===== src/rtl/system_pkg.sv =====
// Shared opcode encoding and result-flag type for the registered ALU.
// Latency: n/a (types and constants only).
// Backpressure: n/a.
package system_pkg;

    // 74381-style function select encoding
    typedef enum logic [2:0] {
        OP_CLR = 3'b000,
        OP_BMA = 3'b001,
        OP_AMB = 3'b010,
        OP_ADD = 3'b011,
        OP_XOR = 3'b100,
        OP_OR  = 3'b101,
        OP_AND = 3'b110,
        OP_SET = 3'b111
    } op_t;

    // Status flags that travel with the result
    typedef struct packed {
        logic cout;
        logic ovf;
    } flags_t;

    // True for the three codes that route through the adder
    function automatic logic is_arith(input op_t op);
        return (op == OP_BMA) || (op == OP_AMB) || (op == OP_ADD);
    endfunction

endpackage


===== src/rtl/system_adder.sv =====
// WIDTH-bit adder with carry-in, returning sum, carry-out and signed overflow.
// Latency: combinational.
// Backpressure: none.
module system_adder #(
    parameter int WIDTH = 32
) (
    input  logic [WIDTH-1:0] a,
    input  logic [WIDTH-1:0] b,
    input  logic             cin,
    output logic [WIDTH-1:0] sum,
    output logic             cout,
    output logic             ovf
);

    // Sum with carry; overflow when like-signed inputs give an opposite-signed result
    always_comb begin
        {cout, sum} = {1'b0, a} + {1'b0, b} + {{WIDTH{1'b0}}, cin};
        ovf         = (a[WIDTH-1] == b[WIDTH-1]) && (sum[WIDTH-1] != a[WIDTH-1]);
    end

endmodule


===== src/rtl/system.sv =====
// Registered 74381-style ALU; optional registered zero flag when SYSTEM_ZERO_FLAG_EN is defined.
// Latency: 1 cycle from sampled inputs to F/Cout/overflow.
// Backpressure: none; a new op every cycle, en_n=1 simply holds the outputs.
module system
    import system_pkg::*;
#(
    parameter int WIDTH = 32
) (
    input  logic [WIDTH-1:0] A,
    input  logic [WIDTH-1:0] B,
    input  logic             C_in,
    input  logic [2:0]       S,
    input  logic             en_n,
    output logic [WIDTH-1:0] F,
    output logic             Cout,
    output logic             overflow,
    input  logic             clk,
    input  logic             rst
`ifdef SYSTEM_ZERO_FLAG_EN
    ,
    output logic             zero
`endif
);

    op_t              op;
    logic [WIDTH-1:0] add_a;
    logic [WIDTH-1:0] add_b;
    logic             add_cin;
    logic [WIDTH-1:0] add_sum;
    logic             add_cout;
    logic             add_ovf;
    logic [WIDTH-1:0] f_nxt;
    flags_t           flags_nxt;

    assign op = op_t'(S);

    // Steer operands into the adder; subtraction inverts one input and relies on C_in for the +1
    always_comb begin
        add_a   = A;
        add_b   = B;
        add_cin = 1'b0;
        case (op)
            OP_BMA: begin
                add_a   = B;
                add_b   = ~A;
                add_cin = C_in;
            end
            OP_AMB: begin
                add_a   = A;
                add_b   = ~B;
                add_cin = C_in;
            end
            OP_ADD: begin
                add_cin = C_in;
            end
            default: ;
        endcase
    end

    system_adder #(
        .WIDTH (WIDTH)
    ) u_adder (
        .a    (add_a),
        .b    (add_b),
        .cin  (add_cin),
        .sum  (add_sum),
        .cout (add_cout),
        .ovf  (add_ovf)
    );

    // Select next result; flags are meaningful only for adder-based codes
    always_comb begin
        f_nxt     = '0;
        flags_nxt = '0;
        if (is_arith(op)) begin
            f_nxt          = add_sum;
            flags_nxt.cout = add_cout;
            flags_nxt.ovf  = add_ovf;
        end else begin
            case (op)
                OP_XOR:  f_nxt = A ^ B;
                OP_OR:   f_nxt = A | B;
                OP_AND:  f_nxt = A & B;
                OP_SET:  f_nxt = '1;
                default: f_nxt = '0;
            endcase
        end
    end

    // Output register: reset wins over enable, en_n=1 holds
    always_ff @(posedge clk) begin
        if (rst) begin
            F        <= '0;
            Cout     <= 1'b0;
            overflow <= 1'b0;
        end else if (!en_n) begin
            F        <= f_nxt;
            Cout     <= flags_nxt.cout;
            overflow <= flags_nxt.ovf;
        end
    end

`ifdef SYSTEM_ZERO_FLAG_EN
    // Zero flag registered alongside F under the same reset/enable rules
    always_ff @(posedge clk) begin
        if (rst) begin
            zero <= 1'b0;
        end else if (!en_n) begin
            zero <= (f_nxt == '0);
        end
    end
`endif

endmodule


===== config.mk =====
export PLATFORM = asap7
export DESIGN_NAME = system
export DESIGN_NICKNAME = d
export VERILOG_FILES = /design/src/rtl/system_pkg.sv /design/src/rtl/system_adder.sv /design/src/rtl/system.sv
export SDC_FILE = /design/constraint.sdc
export NUM_CORES = 1
export LEC_CHECK = 0
export BUFFER_PORTS_ARGS = -buffer_cell BUFx2_ASAP7_75t_R
export CAP_MARGIN = 20
export CORE_MARGIN = 2
export CORE_UTILIZATION = 59
export CORNER = TC
export CTS_CLUSTER_DIAMETER = 15
export DETAILED_ROUTE_END_ITERATION = 10
export GPL_ROUTABILITY_DRIVEN = 1
export PLACE_DENSITY = 0.91
export SLEW_MARGIN = 30
export SYNTH_ARGS = -nofsm -noshare
export SYNTH_HDL_FRONTEND = slang
export SYNTH_SLANG_ARGS = --single-unit

===== constraint.sdc =====
# times in ps, capacitances in fF
create_clock -name clk -period 1410 [get_ports clk]
set_clock_uncertainty 5 [all_clocks]
set_input_delay 211.5 -clock clk [delete_from_list [all_inputs] [get_ports clk]]
set_output_delay 211.5 -clock clk [all_outputs]
set_load 5 [all_outputs]

==> results of run 1 <==
[report_power, final]
group | internal, mW | switching [mW] | total, mW
clock | 0.0113 | 0.00913 | 0.0205
sequential | 0.0322 | 0.00106 | 0.0332
combinational | 0.0724 | 0.0749 | 0.147
[sequential cells by signal, indices dropped and copies added (netlist names)]
signal	cells
Cout	1
F	32
overflow	1
[worst min-delay path by stage]
stage | startpoint | end | cells past startpoint
3_3_place_gp | F[4]$_SDFFE_PP0N_ | F[4]$_SDFFE_PP0N_ | 1
2_1_floorplan | F[4]$_SDFFE_PP0N_ | F[4]$_SDFFE_PP0N_ | 1
6_report | F[4]$_SDFFE_PP0N_ | F[4]$_SDFFE_PP0N_ | 1
5_1_grt | F[4]$_SDFFE_PP0N_ | F[4]$_SDFFE_PP0N_ | 1
3_5_place_dp | F[4]$_SDFFE_PP0N_ | F[4]$_SDFFE_PP0N_ | 1
4_1_cts | F[4]$_SDFFE_PP0N_ | F[4]$_SDFFE_PP0N_ | 1
[per-layer routing]
metal  vias to the layer above  wire (µm)
M1                        4992          -
M2                        6875       1200
M3                        1450       1741
M4                         121        744
M5                           2        128
M6                           0          0
M7                           -          0
[placed cells by master (no fill, tap or decap), drive strengths merged, types with 10 or more instances in the layout]
cell type	n
AND2	104
AND3	73
AND4	25
AND5	17
AO21	144
AO22	11
AO221	54
AO32	36
BUF	120
DFFHQN	34
INV	105
MAJ	14
NAND2	93
NOR2	43
OA21	81
OA211	71
OAI21	10
OR2	31
OR3	88
OR4	25
OR5	12
XNOR2	107
XOR2	13
[through the flow]
stage / utilization [%] / setup WS (ps) / power, mW / hold WS [ps] / std cells
2_1_floorplan: - / 573.5 / 0.1642 / 52.55 / 1394
3_3_place_gp: 60.45 / 516.9 / 0.1775 / 54.78 / 1467
3_5_place_dp: 60.57 / 508.8 / 0.1796 / 57.09 / 1469
4_1_cts: 60.95 / 567.9 / 0.1993 / 57.92 / 1477
5_1_grt: 60.95 / 518.2 / 0.2068 / 59.77 / 1477
6_report: 60.95 / 541.7 / 0.2011 / 56.87 / 1477
[final cells by class]
class | instances | area [µm²]
Clock buffer | 8 | 0.9040
Fill cell | 1280 | 94.45
Inverter | 105 | 4.651
Multi-Input combinational cell | 1104 | 120.1
Sequential cell | 34 | 9.914
Tap cell | 114 | 3.324
Timing Repair Buffer | 112 | 8.515
[logic make-up after synthesis]
group	count (synthesis)	share of synthesized area [%]
AOI/OAI and AO/OA	452	35.02
and+or+nand+nor	517	32.26
DFF	34	6.751
buffers and inverters	256	11.48
adders and majority gates	15	1.390
xor gates and xnor gates	120	13.11
==> impl_metrics.py, run 1 <==
metrics = {
    "status": {
        "status": "finished, final reports clean",
    },
    "yosys": {
        "synth-seq-cells": 34,
        "netlist_area_um2": 146.9,
        "yosysMostFrequentCell": "AO21x1",
        "syn_nets": 1466,
        "yosys.area.top_type": "XNOR2x2",
        "synth.top_cell.area_share_pct": 11.69,
        "ys_types": 45,
        "syn_inst": 1394,
        "ys_warn_count": 1,
        "synth_seq_area_share_pct": 6.751,
        "synth_ff_type": "DFFHQNx1",
        "async_reset_ff_share_pct": 0,
        "synth_common_cells": "143 x AO21x1, 127 x BUFx2, 107 x XNOR2x2",
        "avgSynthCellArea_um2": 0.1053,
        "ys_top_cells_by_area": "XNOR2x2 12%, AO21x1 8.5%, DFFHQNx1 6.8%",
    },
    "routing": {
        "routed_wirelength_um": 3816,
        "ant_nets": 0,
        "avgRoutedWirePerCell_um": 2.584,
        "drcViolationCount": 0,
        "drtIter0Drc": 505,
        "drtPass1Iterations": 4,
        "routed_via_density": 9.100,
        "vias": 13440,
    },
    "clock_network": {
        "postCtsSetupRepairBufs": 0,
        "cts_tree": "built",
        "cts.path.max_buffers": 2,
        "ctsResizeCount": 0,
        "cts_sinks": 34,
        "cts_made_buffers": 5,
        "cts.clk_slew.worst_paths_ps": 20,
        "cts_hold_buffers": 0,
        "cts-htree-levels": 2,
        "cts_root_buf": "BUFx4",
        "worstSkewPairLatency_ps": 55,
    },
    "die": {
        "io_pins": 105,
        "initial_utilization_pct": 60.72,
        "die_h_um": 19.78,
        "rows": 57,
        "die_x_um": 19.78,
        "dieArea_um2": 391.1,
        "core-area_um2": 241.8,
    },
    "global_routing": {
        "grtUsagem3_pct": 21.17,
        "grt_pass1_wl_um": 5814,
        "grtUsagem4_pct": 4.063,
        "grt_pass1_vias": 11240,
        "grt_busiest_layer": "M2",
        "grt_use_total_pct": 11.10,
        "grt_max_degree": 90,
        "grt.overflow.total": 0,
        "use_m2_pct": 26.44,
    },
    "placed_design": {
        "place_area_um2": 146.5,
        "numPortBuffers": 104,
        "gp_congestion": 0.6621,
        "hpwl_um": 2835,
    },
    "setup_path": {
        "regToRegEndpoint": "F[30]$_SDFFE_PP0N_",
        "worst_path_max_delay_cell": "BUFx3",
        "cp-endpoint": "F[20]$_SDFFE_PP0N_",
        "cp_top_family": "compound AO/OA/AOI/OAI gates",
        "crit_chain": "BUFx3 -> BUFx3 -> NOR2x2 -> NAND2x1 -> AO21x1 -> OA211x2 -> FAx1 -> OR3x1 -> NAND3x1 -> AO211x2 -> OA21x2 -> OA31x2 -> AO221x1 -> XOR2x2 -> AO221x1 -> OA211x2",
        "worstPathArrival_ps": 911,
        "crit_start": "S[2]",
        "start_kind": "input pin",
        "r2r_slack_ps": 1226,
        "reg2reg_depth": 5,
        "worstSetupPathType": "in -> reg",
        "worst-path-buf-inv": 2,
        "critical_path.max_stage_delay_ps": 106,
        "cp_max_fo": 65,
        "worst_ep_required_time_ps": 1453,
        "worst_setup_path_end_kind": "flop",
        "crit_cells": 16,
        "r2r-start": "F[30]$_SDFFE_PP0N_",
    },
    "sta": {
        "max_slew_margin_pct": 34.86,
        "fin_setup_tns_ps": 0,
        "max_freq_ghz": 1.152,
        "setup_viol": 0,
        "period_share_pct": 61.58,
        "period_minus_slack_ps": 868.3,
        "rsz0062_at_grt": "false",
        "slew_viol_final": 0,
        "worst_pin_slew_ps": 208.4,
        "finalHoldViolCount": 0,
    },
    "job": {
        "cap_violations": 0,
    },
    "finish": {
        "drive_above_1_share_pct": 41.53,
        "diodes": 0,
        "nets": 1434,
        "fin_area_um2": 147.4,
        "syn2layout_area_growth_pct": 0.3670,
    },
    "power_and_ir_drop": {
        "p_per_area_nw_per_um2": 1365,
        "cellLeakagePower_nw": 114.7,
        "irDropWorstVdd_mv": 0.9257,
    },
    "min_path": {
        "hp-class": "reg -> reg",
    },
}
Power figures use the tool's default switching activity.
==> run 2, diff against run 1 <==
clock period = 840 ps   (was 1410 ps; I/O delays follow)
==> run 2 against run 1 <==
  * Critical path depth shrank 4
  * Power grew 78%
  * Clock power rose to 2.6 times the previous value
  * Hold slack worse by 0.76 ps
  * Die area did not move
  * Global-route usage up 0.11 points
  * Final cell count rose by 0.61%
  * Setup slack got worse by 360 ps
  * Clock-buffer cell count fell by 1
  * Critical path type unchanged
==> impl_metrics.py, run 2 (synthesis results as in run 1) <==
metrics = {
    "status": {
        "status": "finished, final reports clean",
    },
    "global_routing": {
        "grt_pass1_vias": 11470,
        "grt_max_degree": 129,
        "grt_use_total_pct": 11.21,
        "grt_pass1_wl_um": 5875,
        "grt.overflow.total": 0,
    },
    "finish": {
        "fillers": 1279,
        "multi_input_area_um2": 120.1,
        "drive_above_1_share_pct": 41.91,
        "nets": 1443,
        "seqCellArea_um2": 9.914,
        "final_common_cell": "AO21x1",
        "diodes": 0,
        "syn2layout_area_growth_pct": 1.797,
        "reg_top3": "F x32, Cout x1, overflow x1",
        "fin_area_um2": 149.5,
        "regMostFlops": "F",
        "largest_reg_flops": 32,
        "final_cell_mix": "143 x AO21x1, 107 x XNOR2x2, 104 x AND2x2",
    },
    "placed_design": {
        "place_area_um2": 147.2,
        "hpwl_um": 2889,
        "numPortBuffers": 104,
        "gp_congestion": 0.6505,
    },
    "die": {
        "die_x_um": 19.78,
        "io_pins": 105,
        "initial_utilization_pct": 60.72,
        "dieArea_um2": 391.1,
        "die_h_um": 19.78,
        "core-area_um2": 241.8,
        "rows": 57,
    },
    "power_and_ir_drop": {
        "p_per_area_nw_per_um2": 2393,
        "p_int_uw": 211.6,
        "irDropWorstVdd_mv": 3.169,
        "clock_power_share_pct": 14.7,
        "combPwrFrac_pct": 69.7,
        "p_switching_uw": 146.0,
        "seq_power_share_pct": 15.6,
        "cellLeakagePower_nw": 117.9,
        "p_sw_share_pct": 40.81,
    },
    "setup_path": {
        "worst_ep_required_time_ps": 879,
        "worstSetupPathType": "in -> reg",
        "worstPathArrival_ps": 699,
        "reg2reg_depth": 5,
        "worst_setup_path_end_kind": "flop",
        "r2r_slack_ps": 660,
        "regToRegEndpoint": "F[30]$_SDFFE_PP0N_",
        "r2r-start": "F[30]$_SDFFE_PP0N_",
        "start_kind": "input pin",
        "cp_max_fo": 42,
    },
    "clock_network": {
        "cts_sinks": 34,
        "cts.clk_slew.worst_paths_ps": 22,
        "cts_root_buf": "BUFx4",
        "cts-htree-levels": 2,
        "cts_tree": "built",
        "worstSkewPairLatency_ps": 56,
        "cts_hold_buffers": 0,
        "postCtsSetupRepairBufs": 0,
        "cts_made_buffers": 5,
        "ctsResizeCount": 0,
        "cts.path.max_buffers": 2,
    },
    "sta": {
        "fin_setup_tns_ps": 0,
        "worst_pin_slew_ps": 213.5,
        "rsz0062_at_grt": "false",
        "period_minus_slack_ps": 660.0,
        "slew_viol_final": 0,
        "setup_viol": 0,
        "finalHoldViolCount": 0,
        "period_share_pct": 78.57,
        "max_freq_ghz": 1.515,
        "max_slew_margin_pct": 33.28,
    },
    "routing": {
        "routed_via_density": 9.144,
        "wl_m4_um": 769,
        "dr_wl_m3_um": 1702,
        "routed_wirelength_um": 3867,
        "drcViolationCount": 0,
        "vias": 13590,
        "avgRoutedWirePerCell_um": 2.602,
        "wirelength_m2_um": 1225,
        "ant_nets": 0,
        "drtPass1Iterations": 5,
        "drtIter0Drc": 561,
    },
    "min_path": {
        "whs_endpoint": "F[4]$_SDFFE_PP0N_",
        "min_from": "F[4]$_SDFFE_PP0N_",
        "hold_depth": 1,
        "hp-class": "reg -> reg",
    },
    "job": {
        "cap_violations": 0,
    },
}
## run 2: cell type report
type,count,share of cell area (%)
sequential,34,6.632
clock buffer,7,0.9266
clock inverter,1,0.04877
tap,114,2.224
inverter,105,3.111
multi-input combinational,1104,80.33
timing repair buffer,121,6.730
## run 2: stage by stage
step / hold WS, ps / power, mW / util (%) / cells / worst slack, ps
floorplan: 52.55 / 0.2756 / - / 1394 / 89.02
global placement: 54.76 / 0.2991 / 60.85 / 1476 / 134.6
detailed placement: 56.12 / 0.3021 / 60.85 / 1476 / 125.5
CTS: 57.01 / 0.3534 / 61.45 / 1484 / 190.2
global route: 59.00 / 0.3670 / 61.81 / 1486 / 172.9
finish: 56.11 / 0.3577 / 61.81 / 1486 / 180.0
## run 2: power by group through the flow
stage | Sequential [mW] | Clock, mW | Combinational (mW)
6_report | 0.0557 | 0.0526 | 0.249
5_1_grt | 0.0560 | 0.0540 | 0.257
4_1_cts | 0.0557 | 0.0529 | 0.245
3_5_place_dp | 0.0576 | 0 | 0.244
3_3_place_gp | 0.0575 | 0 | 0.242
2_1_floorplan | 0.0575 | 0 | 0.218
## run 2: how the worst max path moves through the flow
stage / startpoint / to / slack (ps)
after global placement: S[1] / F[22]$_SDFFE_PP0N_ / 135
after global routing: S[1] / F[22]$_SDFFE_PP0N_ / 173
after floorplan: S[1] / F[26]$_SDFFE_PP0N_ / 89
after detailed placement: S[1] / F[22]$_SDFFE_PP0N_ / 126
after CTS: S[1] / F[22]$_SDFFE_PP0N_ / 190
final: S[1] / F[22]$_SDFFE_PP0N_ / 180
## run 2: worst max-delay path, cell delays in order
cell and delay, ps:
BUFx4 46, BUFx3 74, AND3x1 119, AO221x1 66, AND3x1 28, AND3x1 32
AO21x1 22, OR3x1 24, AO221x1 35, AOI221x1 43, XNOR2x2 40, OA21x2 20
## run 2: per-layer routing
metal / up-vias / part of all wire, % / track usage, %
M4: 134 / 20 / 4.521
M2: 6925 / 32 / 26.72
M7: - / 0 / 0
M5: 0 / 4.4 / 2.915
M6: 0 / 0 / 0
M3: 1519 / 44 / 20.62
M1: 5010 / - / -
==> run 3, diff against run 2 <==
CORE_UTILIZATION = 56   (was 59)
clock period = 580 ps   (was 840 ps; I/O delays follow)
==> run 3 against run 2 <==
  * Register-to-register slack worse by 260 ps
  * First-iteration DRC count up 0.53%
  * Clock-buffer cell count unchanged
  * Power up 47%
  * Largest cell class unchanged
==> impl_metrics.py, run 3 (synthesis results as in run 1) <==
metrics = {
    "finish": {
        "final_cell_mix": "143 x AO21x1, 107 x XNOR2x2, 104 x AND2x2",
        "diodes": 0,
        "final_cells": 1528,
        "fin_area_um2": 152.8,
        "drive_above_1_share_pct": 43.48,
        "reg_top3": "F x32, Cout x1, overflow x1",
        "largest_reg_flops": 32,
        "regMostFlops": "F",
        "final_common_cell": "AO21x1",
        "final_util_pct": 59.61,
        "nets": 1481,
        "syn2layout_area_growth_pct": 4.061,
    },
    "power_and_ir_drop": {
        "irDropWorstVdd_mv": 3.406,
        "p_per_area_nw_per_um2": 3449,
        "cellLeakagePower_nw": 122.2,
    },
    "setup_path": {
        "worst_setup_path_end_kind": "flop",
        "start_kind": "input pin",
        "worst_ep_required_time_ps": 626,
        "worstSetupPathType": "in -> reg",
        "cp_max_fo": 13,
        "worstPathArrival_ps": 570,
    },
    "sta": {
        "period_share_pct": 90.41,
        "slew_viol_final": 0,
        "max_slew_margin_pct": 46.96,
        "worst_pin_slew_ps": 169.7,
        "max_freq_ghz": 1.907,
        "rsz0062_at_grt": "false",
        "period_minus_slack_ps": 524.4,
        "setup_viol": 0,
        "finalHoldViolCount": 0,
    },
    "placed_design": {
        "place_area_um2": 151.4,
        "numPortBuffers": 104,
        "hpwl_um": 3094,
        "gp_congestion": 0.6625,
        "dp_cells": 1520,
    },
    "routing": {
        "drtIter0Drc": 564,
        "drcViolationCount": 0,
        "wirelength_m2_um": 1195,
        "dr_wl_m3_um": 1846,
        "drtPass1Iterations": 5,
        "routed_wirelength_um": 3989,
        "avgRoutedWirePerCell_um": 2.611,
        "routed_via_density": 9.094,
        "wl_m4_um": 804,
        "top_layer_used": "M5",
        "ant_nets": 0,
        "vias": 13900,
    },
    "clock_network": {
        "cts.clk_slew.worst_paths_ps": 22,
        "cts-htree-levels": 2,
        "cts_root_buf": "BUFx4",
        "cts_made_buffers": 5,
        "ctsResizeCount": 0,
        "worstSkewPairLatency_ps": 55,
        "cts_tree": "built",
        "cts.path.max_buffers": 2,
        "cts_sinks": 34,
        "postCtsSetupRepairBufs": 0,
        "cts_hold_buffers": 0,
    },
    "die": {
        "die_x_um": 20.19,
        "rows": 59,
        "dieArea_um2": 407.8,
        "die_h_um": 20.19,
        "core-area_um2": 256.3,
        "io_pins": 105,
        "initial_utilization_pct": 57.29,
    },
    "global_routing": {
        "grt_use_total_pct": 11.09,
        "grt.overflow.total": 0,
        "grt_pass1_wl_um": 6077,
        "grt_max_degree": 54,
        "grt_pass1_vias": 11720,
    },
    "job": {
        "cap_violations": 0,
    },
    "min_path": {
        "hp-class": "in -> reg",
    },
    "status": {
        "status": "finished, final reports clean",
    },
}
==> run 3: worst max-delay path, cell delays in order <==
cell and delay [ps]:
BUFx4 35, BUFx6f 31, XOR2x2 42, AND2x2 26, BUFx6f 25, XNOR2x2 47
AND4x1 26, AND2x2 22, AO22x1 26, OR3x1 31, AO221x1 37, AOI221x1 36
BUFx3 30, BUFx3 17, NOR3x1 9, OR3x1 30
==> run 3: area by class of cell <==
cell class,count,area [µm²]
clock buffer,7,1.385
clock inverter,1,0.07290
multi-input combinational,1104,120.1
fill,1325,103.5
inverter,105,4.651
sequential,34,9.914
timing repair buffer,159,13.27
tap,118,3.441
==> run 3: final timing paths <==
check                                         from            endpoint  slack (ps)  cells past startpoint
worst min-delay path                           rst   F[4]$_SDFFE_PP0N_          49                      2
worst min register to register   F[4]$_SDFFE_PP0N_   F[4]$_SDFFE_PP0N_          55                      1
worst max register to register  F[30]$_SDFFE_PP0N_  F[30]$_SDFFE_PP0N_         400                      5
worst max-delay path                          S[1]  F[30]$_SDFFE_PP0N_          56                     16
==> run 3: routing by layer <==
metal	global-route usage, %	vias to the layer above
M1	-	5086
M6	0	0
M7	0	-
M2	25.42	7147
M3	21.42	1522
M5	2.307	0
M4	4.797	140
==> run 3: power breakdown <==
group	leakage (nW)	internal, mW	switching, mW	total (mW)
combinational	112	0.184	0.186	0.370
clock	2.11	0.0505	0.0256	0.0760
sequential	7.71	0.0781	0.00257	0.0807
==> run 3: metrics by stage <==
step	worst slack (ps)	TNS [ps]	hold WS [ps]	total power [mW]
after floorplan	-54.06	-269.6	52.55	0.4031
after global placement	15.78	0	55.08	0.4434
after detailed placement	9.237	0	54.93	0.4485
after CTS	67.45	0	46.88	0.5227
after global routing	54.47	0	47.32	0.5411
final	55.64	0	49.14	0.5271
